File: config.mk
export PLATFORM = asap7
export DESIGN_NAME = pipe_stage_skid
export DESIGN_NICKNAME = d
export VERILOG_FILES = /design/src/rtl/pipe_stage_skid.sv
export SDC_FILE = /design/constraint.sdc
export NUM_CORES = 1
export LEC_CHECK = 0
export BUFFER_PORTS_ARGS = -buffer_cell BUFx2_ASAP7_75t_R
export CAP_MARGIN = 30
export CORE_ASPECT_RATIO = 1.1
export CORE_UTILIZATION = 60
export CORNER = TC
export DETAILED_ROUTE_END_ITERATION = 12
export PLACE_DENSITY = 0.9
export SYNTH_ARGS = -nofsm -noshare
export SYNTH_HDL_FRONTEND = slang
export SYNTH_SLANG_ARGS = --single-unit
File: constraint.sdc
# times in ps, capacitances in fF
create_clock -name i_clk -period 410 [get_ports i_clk]
set_input_delay 20.5 -clock i_clk [delete_from_list [all_inputs] [get_ports i_clk]]
set_output_delay 20.5 -clock i_clk [all_outputs]
set_load 0.5 [all_outputs]
File: src/rtl/pipe_stage_skid.sv
// Valid/ready pipeline stage register with an optional 2-entry skid buffer.
// Main register M drives the outputs. Skid register S holds a younger beat
// when the downstream stalls. State is {s_v, m_v}; 2'b10 is unreachable.
module pipe_stage_skid #(
    parameter int unsigned DATA_W   = 83,
    parameter bit          SKID_EN  = 1'b1,
    parameter bit          CLR_DATA = 1'b1
) (
    input  logic              i_clk,
    input  logic              i_rst,
    input  logic              i_flush,
    input  logic              i_in_valid,
    output logic              o_in_ready,
    input  logic [DATA_W-1:0] i_in_data,
    output logic              o_out_valid,
    input  logic              i_out_ready,
    output logic [DATA_W-1:0] o_out_data,
    output logic [1:0]        o_occupancy
);

    typedef enum logic [1:0] {
        StEmpty = 2'b00,
        StOne   = 2'b01,
        StFull  = 2'b11
    } state_e;

    state_e            r_state;
    state_e            w_state_d;
    logic [DATA_W-1:0] r_m_data;
    logic [DATA_W-1:0] r_s_data;

    logic w_m_v;
    logic w_s_v;
    logic w_in_ready;
    logic w_acc;
    logic w_drn;
    logic w_ld_m_in;
    logic w_ld_m_skid;
    logic w_ld_s;

    // Decode valid bits and handshakes; with the skid buffer in_ready has no out_ready path.
    always_comb begin
        w_m_v = r_state[0];
        w_s_v = r_state[1];
        if (SKID_EN) begin
            w_in_ready = ~w_s_v;
        end else begin
            w_in_ready = ~w_m_v | i_out_ready;
        end
        w_acc = i_in_valid & w_in_ready;
        w_drn = w_m_v & i_out_ready;
    end

    // Next state and register load selects; flush empties the stage regardless of handshakes.
    always_comb begin
        w_state_d   = r_state;
        w_ld_m_in   = 1'b0;
        w_ld_m_skid = 1'b0;
        w_ld_s      = 1'b0;
        unique case (r_state)
            StEmpty: begin
                if (w_acc) begin
                    w_state_d = StOne;
                    w_ld_m_in = 1'b1;
                end
            end
            StOne: begin
                if (w_acc && w_drn) begin
                    w_ld_m_in = 1'b1;
                end else if (w_acc && SKID_EN) begin
                    // Downstream stalled: park the younger beat in S.
                    w_state_d = StFull;
                    w_ld_s    = 1'b1;
                end else if (w_drn) begin
                    w_state_d = StEmpty;
                end
            end
            StFull: begin
                if (w_drn) begin
                    w_state_d   = StOne;
                    w_ld_m_skid = 1'b1;
                end
            end
            default: begin
                w_state_d = StEmpty;
            end
        endcase
        if (i_flush) begin
            w_state_d = StEmpty;
        end
    end

    // State register with synchronous reset.
    always_ff @(posedge i_clk) begin
        if (i_rst) begin
            r_state <= StEmpty;
        end else begin
            r_state <= w_state_d;
        end
    end

    // Payload registers; flush zeroes them only when CLR_DATA is set.
    always_ff @(posedge i_clk) begin
        if (i_rst) begin
            r_m_data <= '0;
            r_s_data <= '0;
        end else if (i_flush) begin
            if (CLR_DATA) begin
                r_m_data <= '0;
                r_s_data <= '0;
            end
        end else begin
            if (w_ld_m_in) begin
                r_m_data <= i_in_data;
            end else if (w_ld_m_skid) begin
                r_m_data <= r_s_data;
            end
            if (w_ld_s) begin
                r_s_data <= i_in_data;
            end
        end
    end

    // Output drive straight from the main register.
    always_comb begin
        o_in_ready  = w_in_ready;
        o_out_valid = w_m_v;
        o_out_data  = r_m_data;
        o_occupancy = {1'b0, w_m_v} + {1'b0, w_s_v};
    end

endmodule

; ---- Yosys cells after proc, flatten, opt, wreduce, memory -nomap -nowiden
; Index checks and enable logic that the tools add are counted.
[totals]
ff_bits = 168
out_inout_bits = 87
elab_cells = 33
[classes]
n_addsub = 1
eq_ne = 6
n_mux = 15
bitwise_logic = 3
n_reduce_logical = 5
[op_table]
columns = operator, n
row1 = two-way mux 83 bit, 2
row2 = two-way mux 2 bit, 5
row3 = two-way mux 1 bit, 6
row4 = "inequality test 2 bit, second input constant", 3
row5 = one-hot mux 2 bit (3 select lines), 1
row6 = AND reduction 4 bit, 1
row7 = "inequality test 3 bit, second input constant", 1
row8 = adder 1 x 1 -> 2 bit, 1
row9 = AND 1 bit, 2
row10 = "equality test 2 x 1 -> 1 bit, second input constant", 1
row11 = "equality test 2 bit, second input constant", 1
row12 = zero test 2 bit, 1
row13 = one-hot mux 1 bit (2 select lines), 1
row14 = nonzero test 2 bit, 1
row15 = OR reduction 2 bit, 1
row16 = logical AND 1 bit, 1
row17 = NOT 1 bit, 1

; ---- Longest topological paths before layout
; Gate-level depths: netlist of the first run.
[logic_depth]
depth_word = 6
ltp_mapped = 7
mapped_depth_nobuf = 4

; ---- Worst setup path before layout of the first run
; OpenSTA, ideal clock, no wires.
[synth_timing]
path_kind = register -> register
startpoint = register r_state[1]
endpoint = register r_s_data[22]
arrival_ps = 226.2
t_required_ps = 389.9
path_slack_ps = 163.7
path_stages_with_launch = 7
path_buffers = 2
path_cell_list = DFFHQNx1 > NAND2x2 > OR3x2 > BUFx12f > BUFx12f > NAND2x1 > OA211x2
[synth_between]
elab_chain_len = 5
elab_cells_between_ends = 7
[synth_lines]
columns = item, line_no
row1 = start: declaration, 27  ; state_e r_state;
row2 = start signal: assignment, 96  ; r_state <= StEmpty;
row3 = start signal: assignment, 98  ; r_state <= w_state_d;
row4 = NOT 1 bit, 46  ; w_in_ready = ~w_s_v;
row5 = AND 1 bit, 50  ; w_acc = i_in_valid & w_in_ready;
row6 = two-way mux 1 bit / logical AND 1 bit (equally long branches), "70, 68"
row7 = two-way mux 1 bit, 68  ; if (w_acc && w_drn) begin
row8 = two-way mux 1 bit *, 60  ; unique case (r_state)
row9 = end signal: assignment, 119  ; r_s_data <= i_in_data;
row10 = end: declaration, 30  ; logic [DATA_W-1:0] r_s_data;
; Every way passes the cells marked *; elsewhere a longest branch is shown, timed or not.
; A chain may end at the register's enable or synchronous reset.

; ---- Worst setup path in the final report of the first run
[layout_timing]
startpoint = register r_state[1]
endpoint = register r_s_data[7]
; The elaborated chain is that of the path after synthesis.

==> results.ini, run 1 <==
[power]
ir_worst_vdd_mv=4.619
power.density_mw_per_mm2=7955
p_leak_nw=112.6
p_total_mw=1.047

[clocking]
cts_num_sinks=168
clock_path_buffers=2
cts_resized=0
path_clk_slew_ps=18
cts_root_buf=BUFx4
insertion_delay_ps=84
htree_levels=4
cts_made_buffers=17
cts_tree=done

[routing]
firstDrtPassIters=4
drc=0
routed_wirelength_mm=2.321
drtAntennaViolNets=0
drt_iter0_drc=240
post_drt_wl_per_cell_um=1.970
vias_per_cell=7.019
dr_total_vias=8268

[setup_path]
worstSetupStartpointType=flop
critPathKind=flop to flop
worstPathRequired_ps=479
end_kind=flop
cp_max_fo=50
arrival_ps=370

[synth]
syn_inst=747
syn_area_per_cell_um2=0.1386
synth-seq-cells=168
synth.distinct_cells=19
synth-seq-area-share_pct=47.32
syn_area_um2=103.5
synth_fp_nets=835
yosysWarningCount=1

[floorplanning]
io_pins=175
die-width_um=14.52
die_area_um2=229.1
die_h_um=15.78
row_count=50
core_area_um2=168.4
initial_utilization_pct=61.48

[global_route]
grt_pass1_wl_mm=3.697
grt.total_usage_pct=12.29
grt_pass1_vias=8022
grt_max_degree=83
overflow=0

[timing]
final.setup.tns_ps=0
clock_skew_ps=5.375
finalHoldViolCount=0
max_slew_margin_pct=44.31
setup_violations=0
maxSlewViolCount=0
rsz0062_at_grt=no
max_freq_mhz=3323
finalCritPeriodShare_pct=73.40
fin_crit_ps=300.9
tightest_slew_ps=178.2

[placed_design]
gp_congestion=0.5638
place.port_buffers=174
dpl.hpwl_mm=1.316

[final_layout]
fin_nets=1153
final_util_pct=78.19
syn2layout_area_growth_pct=27.18
layout_commonest_cell=BUFx2
layout_common_cells=BUFx2 (354), INVx1 (169), DFFHQNx1 (168), AOI21x1 (84), OA211x2 (84)
layout-drive-gt1-share_pct=45.18
diodes=0

[hold_path]
hold_path_class=primary input to flop

[run_status]
status=complete, no violations

[run]
cap_violations=0

worst max-delay path, stage by stage (launching register included):
cell,delay (ps)
DFFHQNx1,84
NAND2x2,19
OR3x2,42
BUFx3,62
NAND2x1,30
OA211x2,31
metal layers:
metal | up-vias | routed length, um | track usage, %
M1 | 3161 | - | -
M2 | 4277 | 745 | 25.71
M3 | 688 | 1171 | 25.72
M4 | 142 | 282 | 3.726
M5 | 0 | 121 | 4.808
M6 | 0 | 0 | 0
M7 | - | 0 | 0
logic make-up (layout without fill, tap and decap cells):
family	Yosys count	after routing	synth area share, %
AND/OR/NAND/NOR	92	92	8.013
AO/OA/AOI/OAI	254	254	30.87
buffers and inverters	232	563	13.65
XOR/XNOR	1	1	0.1549
flip-flops	168	168	47.32
synth_stat cells, drive strengths merged:
master  count  area share, %
OA211      84            9.5
OR3         1          0.099
BUF        63            6.5
XOR2        1           0.15
DFFHQN    168             47
AO21        3           0.25
AND2        2           0.23
NAND2      84            7.2
OR2         1          0.084
NOR2        4           0.45
INV       169            7.1
AO221      83             12
AOI21      84            9.5
through the flow:
step	instance area, um2	hold WS, ps	cells	setup WS [ps]
detailed placement	113.6	52.93	968	111.4
global placement	113.6	52.51	968	114.6
finish	131.7	3.201	1178	109.1
global route	131.7	0.07701	1178	99.89
floorplan	103.5	28.64	747	163.7
CTS	131.2	1.171	1171	112.5
where the power goes:
group / internal (mW) / switching, mW / total [mW]
registers: 0.503 / 0.0109 / 0.514
logic: 0.0658 / 0.0599 / 0.126
clock network: 0.223 / 0.185 / 0.407
total: 0.792 / 0.256 / 1.05
timing repair:
action | CTS | global route
hold endpoints to repair | 168 | 7
hold buffers | 171 | 7
setup buffers | 0 | 0
path summary, 6_finish.rpt:
kind,endpoint,slack (ps),cells after the start,start
max reg2reg,r_s_data[7],109,5,r_state[1]
min reg2reg,o_out_data[26],53,1,o_out_data[26]
min,r_s_data[62],3,4,i_in_data[62]
max,r_s_data[7],109,5,r_state[1]
flip-flops by register name, indices dropped and copies added, names as in the netlist:
register    flops
o_out_data     83
r_s_data       83
r_state         2
final cells by class:
type                            instances  area [um2]
Timing Repair Buffer                  362       26.89
Inverter                              169       7.392
Tap cell                              100       2.916
Sequential cell                       168       48.99
Clock buffer                           23       4.301
Fill cell                             679       36.73
Multi-Input combinational cell        347       40.43
Clock inverter                          9      0.7582
Power figures use the tool's default switching activity.
==> run 2: changes to the inputs <==
--- a/config.mk
+++ b/config.mk
@@ -8,10 +8,10 @@
 export BUFFER_PORTS_ARGS = -buffer_cell BUFx2_ASAP7_75t_R
 export CAP_MARGIN = 30
 export CORE_ASPECT_RATIO = 1.1
-export CORE_UTILIZATION = 60
+export CORE_UTILIZATION = 55
 export CORNER = TC
 export DETAILED_ROUTE_END_ITERATION = 12
-export PLACE_DENSITY = 0.9
+export PLACE_DENSITY = 0.84
 export SYNTH_ARGS = -nofsm -noshare
 export SYNTH_HDL_FRONTEND = slang
 export SYNTH_SLANG_ARGS = --single-unit
==> constraint.sdc (replaced) <==
# times in ps, capacitances in fF
create_clock -name i_clk -period 280 [get_ports i_clk]
set_input_delay 14 -clock i_clk [delete_from_list [all_inputs] [get_ports i_clk]]
set_output_delay 14 -clock i_clk [all_outputs]
set_load 0.5 [all_outputs]
==> results.ini, run 2 (synthesis gave the netlist of run 1 again) <==
[timing]
max_slew_margin_pct=39.15
finalHoldViolCount=0
setup_violations=33
tightest_slew_ps=194.7
fin_crit_ps=319.7
finalCritPeriodShare_pct=114.2
maxSlewViolCount=0
fin_ws_ps=-39.68
max_freq_mhz=3128
clock_skew_ps=5.694

[setup_path]
reg2regPathDepth=6
cpLargestDelayFamily=simple AND/OR/NAND/NOR gates
arrival_ps=390
rr_startpoint=r_state[1]
slowest_stage=DFFHQNx2
slowest_delay_ps=65
worstSetupStartpointType=flop
end_kind=flop
worstPathCellList=NAND2x2, OR3x2, BUFx24, NAND2x1, OA211x2, BUFx2
worstPathRequired_ps=350
cp_max_fo=120
path_buf_inv=2
r2r_end=r_s_data[46]
rrSetupSlack_ps=-40
critPathKind=flop to flop

[clocking]
htree_levels=4
cts_tree=done
cts_num_sinks=168
path_clk_slew_ps=17
cts_made_buffers=17
clock_path_buffers=2
cts_root_buf=BUFx4
insertion_delay_ps=85

[floorplanning]
io_pins=175
die-width_um=15.08
row_count=52
initial_utilization_pct=56.66
die_area_um2=247.2
core_area_um2=182.7
die_h_um=16.39

[placed_design]
gp_congestion=0.5376
dpl.hpwl_mm=1.315
place_ws_ps=20.78
place.port_buffers=174
dp_cells=976

[routing]
firstDrtPassIters=4
drc=0
dr_total_vias=8558
wl_m2_um=823
m4_length_um=271
routed_wirelength_mm=2.346
drtAntennaViolNets=0
post_drt_wl_per_cell_um=1.852
drt_iter0_drc=267
vias_per_cell=6.755
m3_length_mm=1.172

[global_route]
grt_max_degree=121
grt_pass1_wl_mm=3.623
grt_pass1_vias=7849
grt.total_usage_pct=11.01
overflow=0

[power]
p_seq_share_pct=45.5
power.density_mw_per_mm2=11790
combPwrFrac_pct=11.4
power.switching_mw=0.3768
swShare_pct=22.81
p_total_mw=1.652
p_int_mw=1.275
p_leak_nw=128.9
pwr-share-clk_pct=43.1
ir_worst_vdd_mv=5.029

[final_layout]
syn2layout_area_growth_pct=35.30
layout-drive-gt1-share_pct=49.61
nFillCells=749
fin_nets=1238
fin_cells=1267
layout_common_cells=BUFx2 (434), INVx1 (169), DFFHQNx1 (166), AOI21x1 (84), OA211x2 (84)
layout_commonest_cell=BUFx2
diodes=0

[hold_path]
hp-start=i_in_data[27]
hold_depth=6
hold_path_class=primary input to flop
min_to=o_out_data[27]

[run]
cap_violations=0

[run_status]
status=finished, violations left
violations=setup timing

## run 2: changes by cell type in the layout (fill, tap and decap cells not counted), sizes merged
cell  change
BUF      +89
INV       -4
## run 2: cell type report
class	instances	area (um2)	area share [%]
flip-flops and latches	168	49.02	34.99
multi-input cells	347	40.61	28.99
repair buffers	447	33.81	24.14
inverters	169	7.392	5.277
clock buffers	27	5.774	4.122
well taps	104	3.033	2.165
clock inverters	5	0.4520	0.3226
## run 2: routing by layer
metal / GRT usage (%) / part of all wire, % / vias to the layer above
M1: - / - / 3331
M2: 24.25 / 35 / 4507
M3: 22.45 / 50 / 629
M4: 3.895 / 12 / 89
M5: 3.003 / 3.4 / 2
M6: 0 / 0 / 0
M7: 0 / 0 / -
## run 2: worst max path at each step
stage                    start           end  slack [ps]  cells past startpoint
floorplan           r_state[1]  r_s_data[22]          34                      6
global placement    r_state[1]  r_s_data[44]          27                      5
detailed placement  r_state[1]  r_s_data[48]          21                      5
CTS                 r_state[1]  r_s_data[42]           8                      6
global route        r_state[1]  r_s_data[43]         -33                      6
finish              r_state[1]  r_s_data[46]         -40                      6
## run 2: worst min-delay path, cell delays in order
cell	delay, ps
BUFx2	15
BUFx2	17
BUFx2	18
INVx1	7
AO221x1	26
AOI21x1	8
## run 2: per-stage QoR
stage	hold slack (ps)	cell area, um2	utilization, %	setup TNS (ps)
floorplan	22.14	103.5	-	0
global placement	46.37	114.7	62.77	0
CTS	-36.49	135.6	74.23	0
finish	5.885	140.1	76.67	-856.8
global route	2.624	140.1	76.67	-691.8
detailed placement	47.91	114.7	62.77	0
## run 2: power groups by stage
stage,Sequential (mW),Combinational [mW],Clock [mW]
2_1_floorplan,0.774,0.0951,0
3_3_place_gp,0.776,0.138,0
3_5_place_dp,0.776,0.140,0
4_1_cts,0.753,0.174,0.713
5_1_grt,0.752,0.197,0.734
6_report,0.753,0.188,0.712
## run 2: what timing repair did
item | in CTS | in global routing
hold buffers | 202 | 55
endpoints found under the hold margin | 168 | 37
endpoints found under the setup margin | 0 | 54
resized for setup | 0 | 5
setup buffers | 0 | 2
==> run 3: changes to the inputs <==
--- a/config.mk
+++ b/config.mk
@@ -8,10 +8,11 @@
 export BUFFER_PORTS_ARGS = -buffer_cell BUFx2_ASAP7_75t_R
 export CAP_MARGIN = 30
 export CORE_ASPECT_RATIO = 1.1
-export CORE_UTILIZATION = 55
+export CORE_UTILIZATION = 50
 export CORNER = TC
 export DETAILED_ROUTE_END_ITERATION = 12
-export PLACE_DENSITY = 0.84
+export MAX_ROUTING_LAYER = M5
+export PLACE_DENSITY = 0.81
 export SYNTH_ARGS = -nofsm -noshare
 export SYNTH_HDL_FRONTEND = slang
 export SYNTH_SLANG_ARGS = --single-unit
==> constraint.sdc (replaced) <==
# times in ps, capacitances in fF
create_clock -name i_clk -period 273 [get_ports i_clk]
set_input_delay 13.65 -clock i_clk [delete_from_list [all_inputs] [get_ports i_clk]]
set_output_delay 13.65 -clock i_clk [all_outputs]
set_load 0.5 [all_outputs]
==> results.ini, run 3 (synthesis gave the netlist of run 1 again) <==
[timing]
maxSlewViolCount=0
final.setup.tns_ps=0
max_freq_mhz=3717
clock_skew_ps=5.991
max_slew_margin_pct=57.17
finalCritPeriodShare_pct=98.55
fin_crit_ps=269.0
setup_violations=0
tightest_slew_ps=137.1
hold_slack_ps=4.980
rsz0062_at_grt=no
finalHoldViolCount=0

[routing]
post_drt_wl_per_cell_um=1.882
m4_length_um=260
vias_per_cell=6.673
wl_m2_um=835
dr_total_vias=8555
m3_length_mm=1.218
drc=0
firstDrtPassIters=4
routed_wirelength_mm=2.413
drt_iter0_drc=242
drtAntennaViolNets=0

[placed_design]
gp_congestion=0.5777
place.port_buffers=174
dpl.hpwl_mm=1.368
dp_cells=991
dpl_cell_area_um2=115.6

[final_layout]
diodes=0
layout_common_cells=BUFx2 (431), INVx1 (169), DFFHQNx1 (167), AOI21x1 (84), OA211x2 (84)
final_area_um2=140.2
layout_commonest_cell=BUFx2
fin_cells=1282
layout-drive-gt1-share_pct=49.66
fin_nets=1247
syn2layout_area_growth_pct=35.38

[floorplanning]
io_pins=175
initial_utilization_pct=51.03
die_area_um2=268.7
row_count=55
die-width_um=15.72
die_h_um=17.09
core_area_um2=202.9

[setup_path]
worstPathCellList=OR3x2, BUFx10, NAND2x1, OA211x2, BUFx2
reg2regPathDepth=5
critPathKind=flop to flop
slowest_stage=DFFHQNx2
path_buf_inv=2
worstSetupStartpointType=flop
crit_cells=5
cp_max_fo=38
slowest_delay_ps=79
arrival_ps=340
rrSetupSlack_ps=4
end_kind=flop
worstPathRequired_ps=344
cpLargestDelayFamily=flip-flops

[power]
p_int_mw=1.196
ir_worst_vdd_mv=4.454
p_leak_nw=125.8
power.switching_mw=0.4063
combPwrFrac_pct=12.5
power.density_mw_per_mm2=11430
pwr-share-clk_pct=39.4
swShare_pct=25.36
p_seq_share_pct=48.1

[global_route]
overflow=0
grt_pass1_vias=8032
grt.total_usage_pct=13.79
grt_pass1_wl_mm=3.717
grt_max_degree=85

[clocking]
cts_tree=done
path_clk_slew_ps=17
cts_made_buffers=17
insertion_delay_ps=85
cts_num_sinks=168
cts_root_buf=BUFx4
clock_path_buffers=2
htree_levels=4

[hold_path]
hold_path_class=primary input to flop
hold_depth=6

[run_status]
status=complete, no violations

[run]
cap_violations=0

[run 3: cell count changes in the layout (fill, tap and decap cells not counted), moves of 3 or more]
cell / before / now
INVx5: 0 / 3
BUFx2: 434 / 431
NAND2x1: 80 / 83
BUFx24: 5 / 0
NAND2x2: 4 / 1
BUFx3: 4 / 11
BUFx6f: 11 / 14
BUFx10: 17 / 20
[run 3: power by group through the flow]
stage / Sequential, mW / Combinational [mW] / Clock [mW]
finish: 0.771 / 0.201 / 0.631
global route: 0.771 / 0.211 / 0.655
CTS: 0.771 / 0.186 / 0.634
detailed placement: 0.796 / 0.146 / 0
global placement: 0.795 / 0.145 / 0
floorplan: 0.793 / 0.0976 / 0
[run 3: tightest hold or removal path: stages]
cell and delay, ps:
BUFx2 15, BUFx2 17, BUFx2 18, INVx1 7, AO221x1 26, AOI21x1 8
[run 3: stage by stage]
step | total power, mW | utilization, % | worst slack, ps
4_1_cts | 1.591 | 67.11 | 3.600
6_report | 1.602 | 69.08 | 3.961
3_5_place_dp | 0.9414 | 57.00 | 15.10
5_1_grt | 1.636 | 69.08 | 0.9911
2_1_floorplan | 0.8910 | - | 26.68
3_3_place_gp | 0.9402 | 57.00 | 13.98
[run 3: final timing paths]
path / start / to
max: r_state[0] / r_s_data[24]
min: i_in_data[44] / o_out_data[44]
max reg2reg: r_state[0] / r_s_data[24]
min reg2reg: o_out_data[2] / o_out_data[2]
[run 3: final cells by class]
cell class,instances,area (um2)
fill,881,62.72
sequential,168,49.00
multi-input combinational,347,40.43
timing repair buffer,456,34.55
inverter,169,7.392
clock buffer,22,4.170
tap,110,3.208
clock inverter,10,1.400
[run 3: repair_timing]
action,CTS,global route
setup buffers,0,3
gates resized for setup,0,1
hold buffers,205,51
endpoints found under the hold margin,168,45
setup endpoints to repair,0,25
[run 3: metal layers]
layer	part of all wire (%)	vias to the layer above	GRT usage (%)
M6	0	0	-
M5	4.1	0	3.422
M7	0	-	-
M3	50	668	22.41
M4	11	117	2.766
M2	35	4421	22.92
M1	-	3349	-
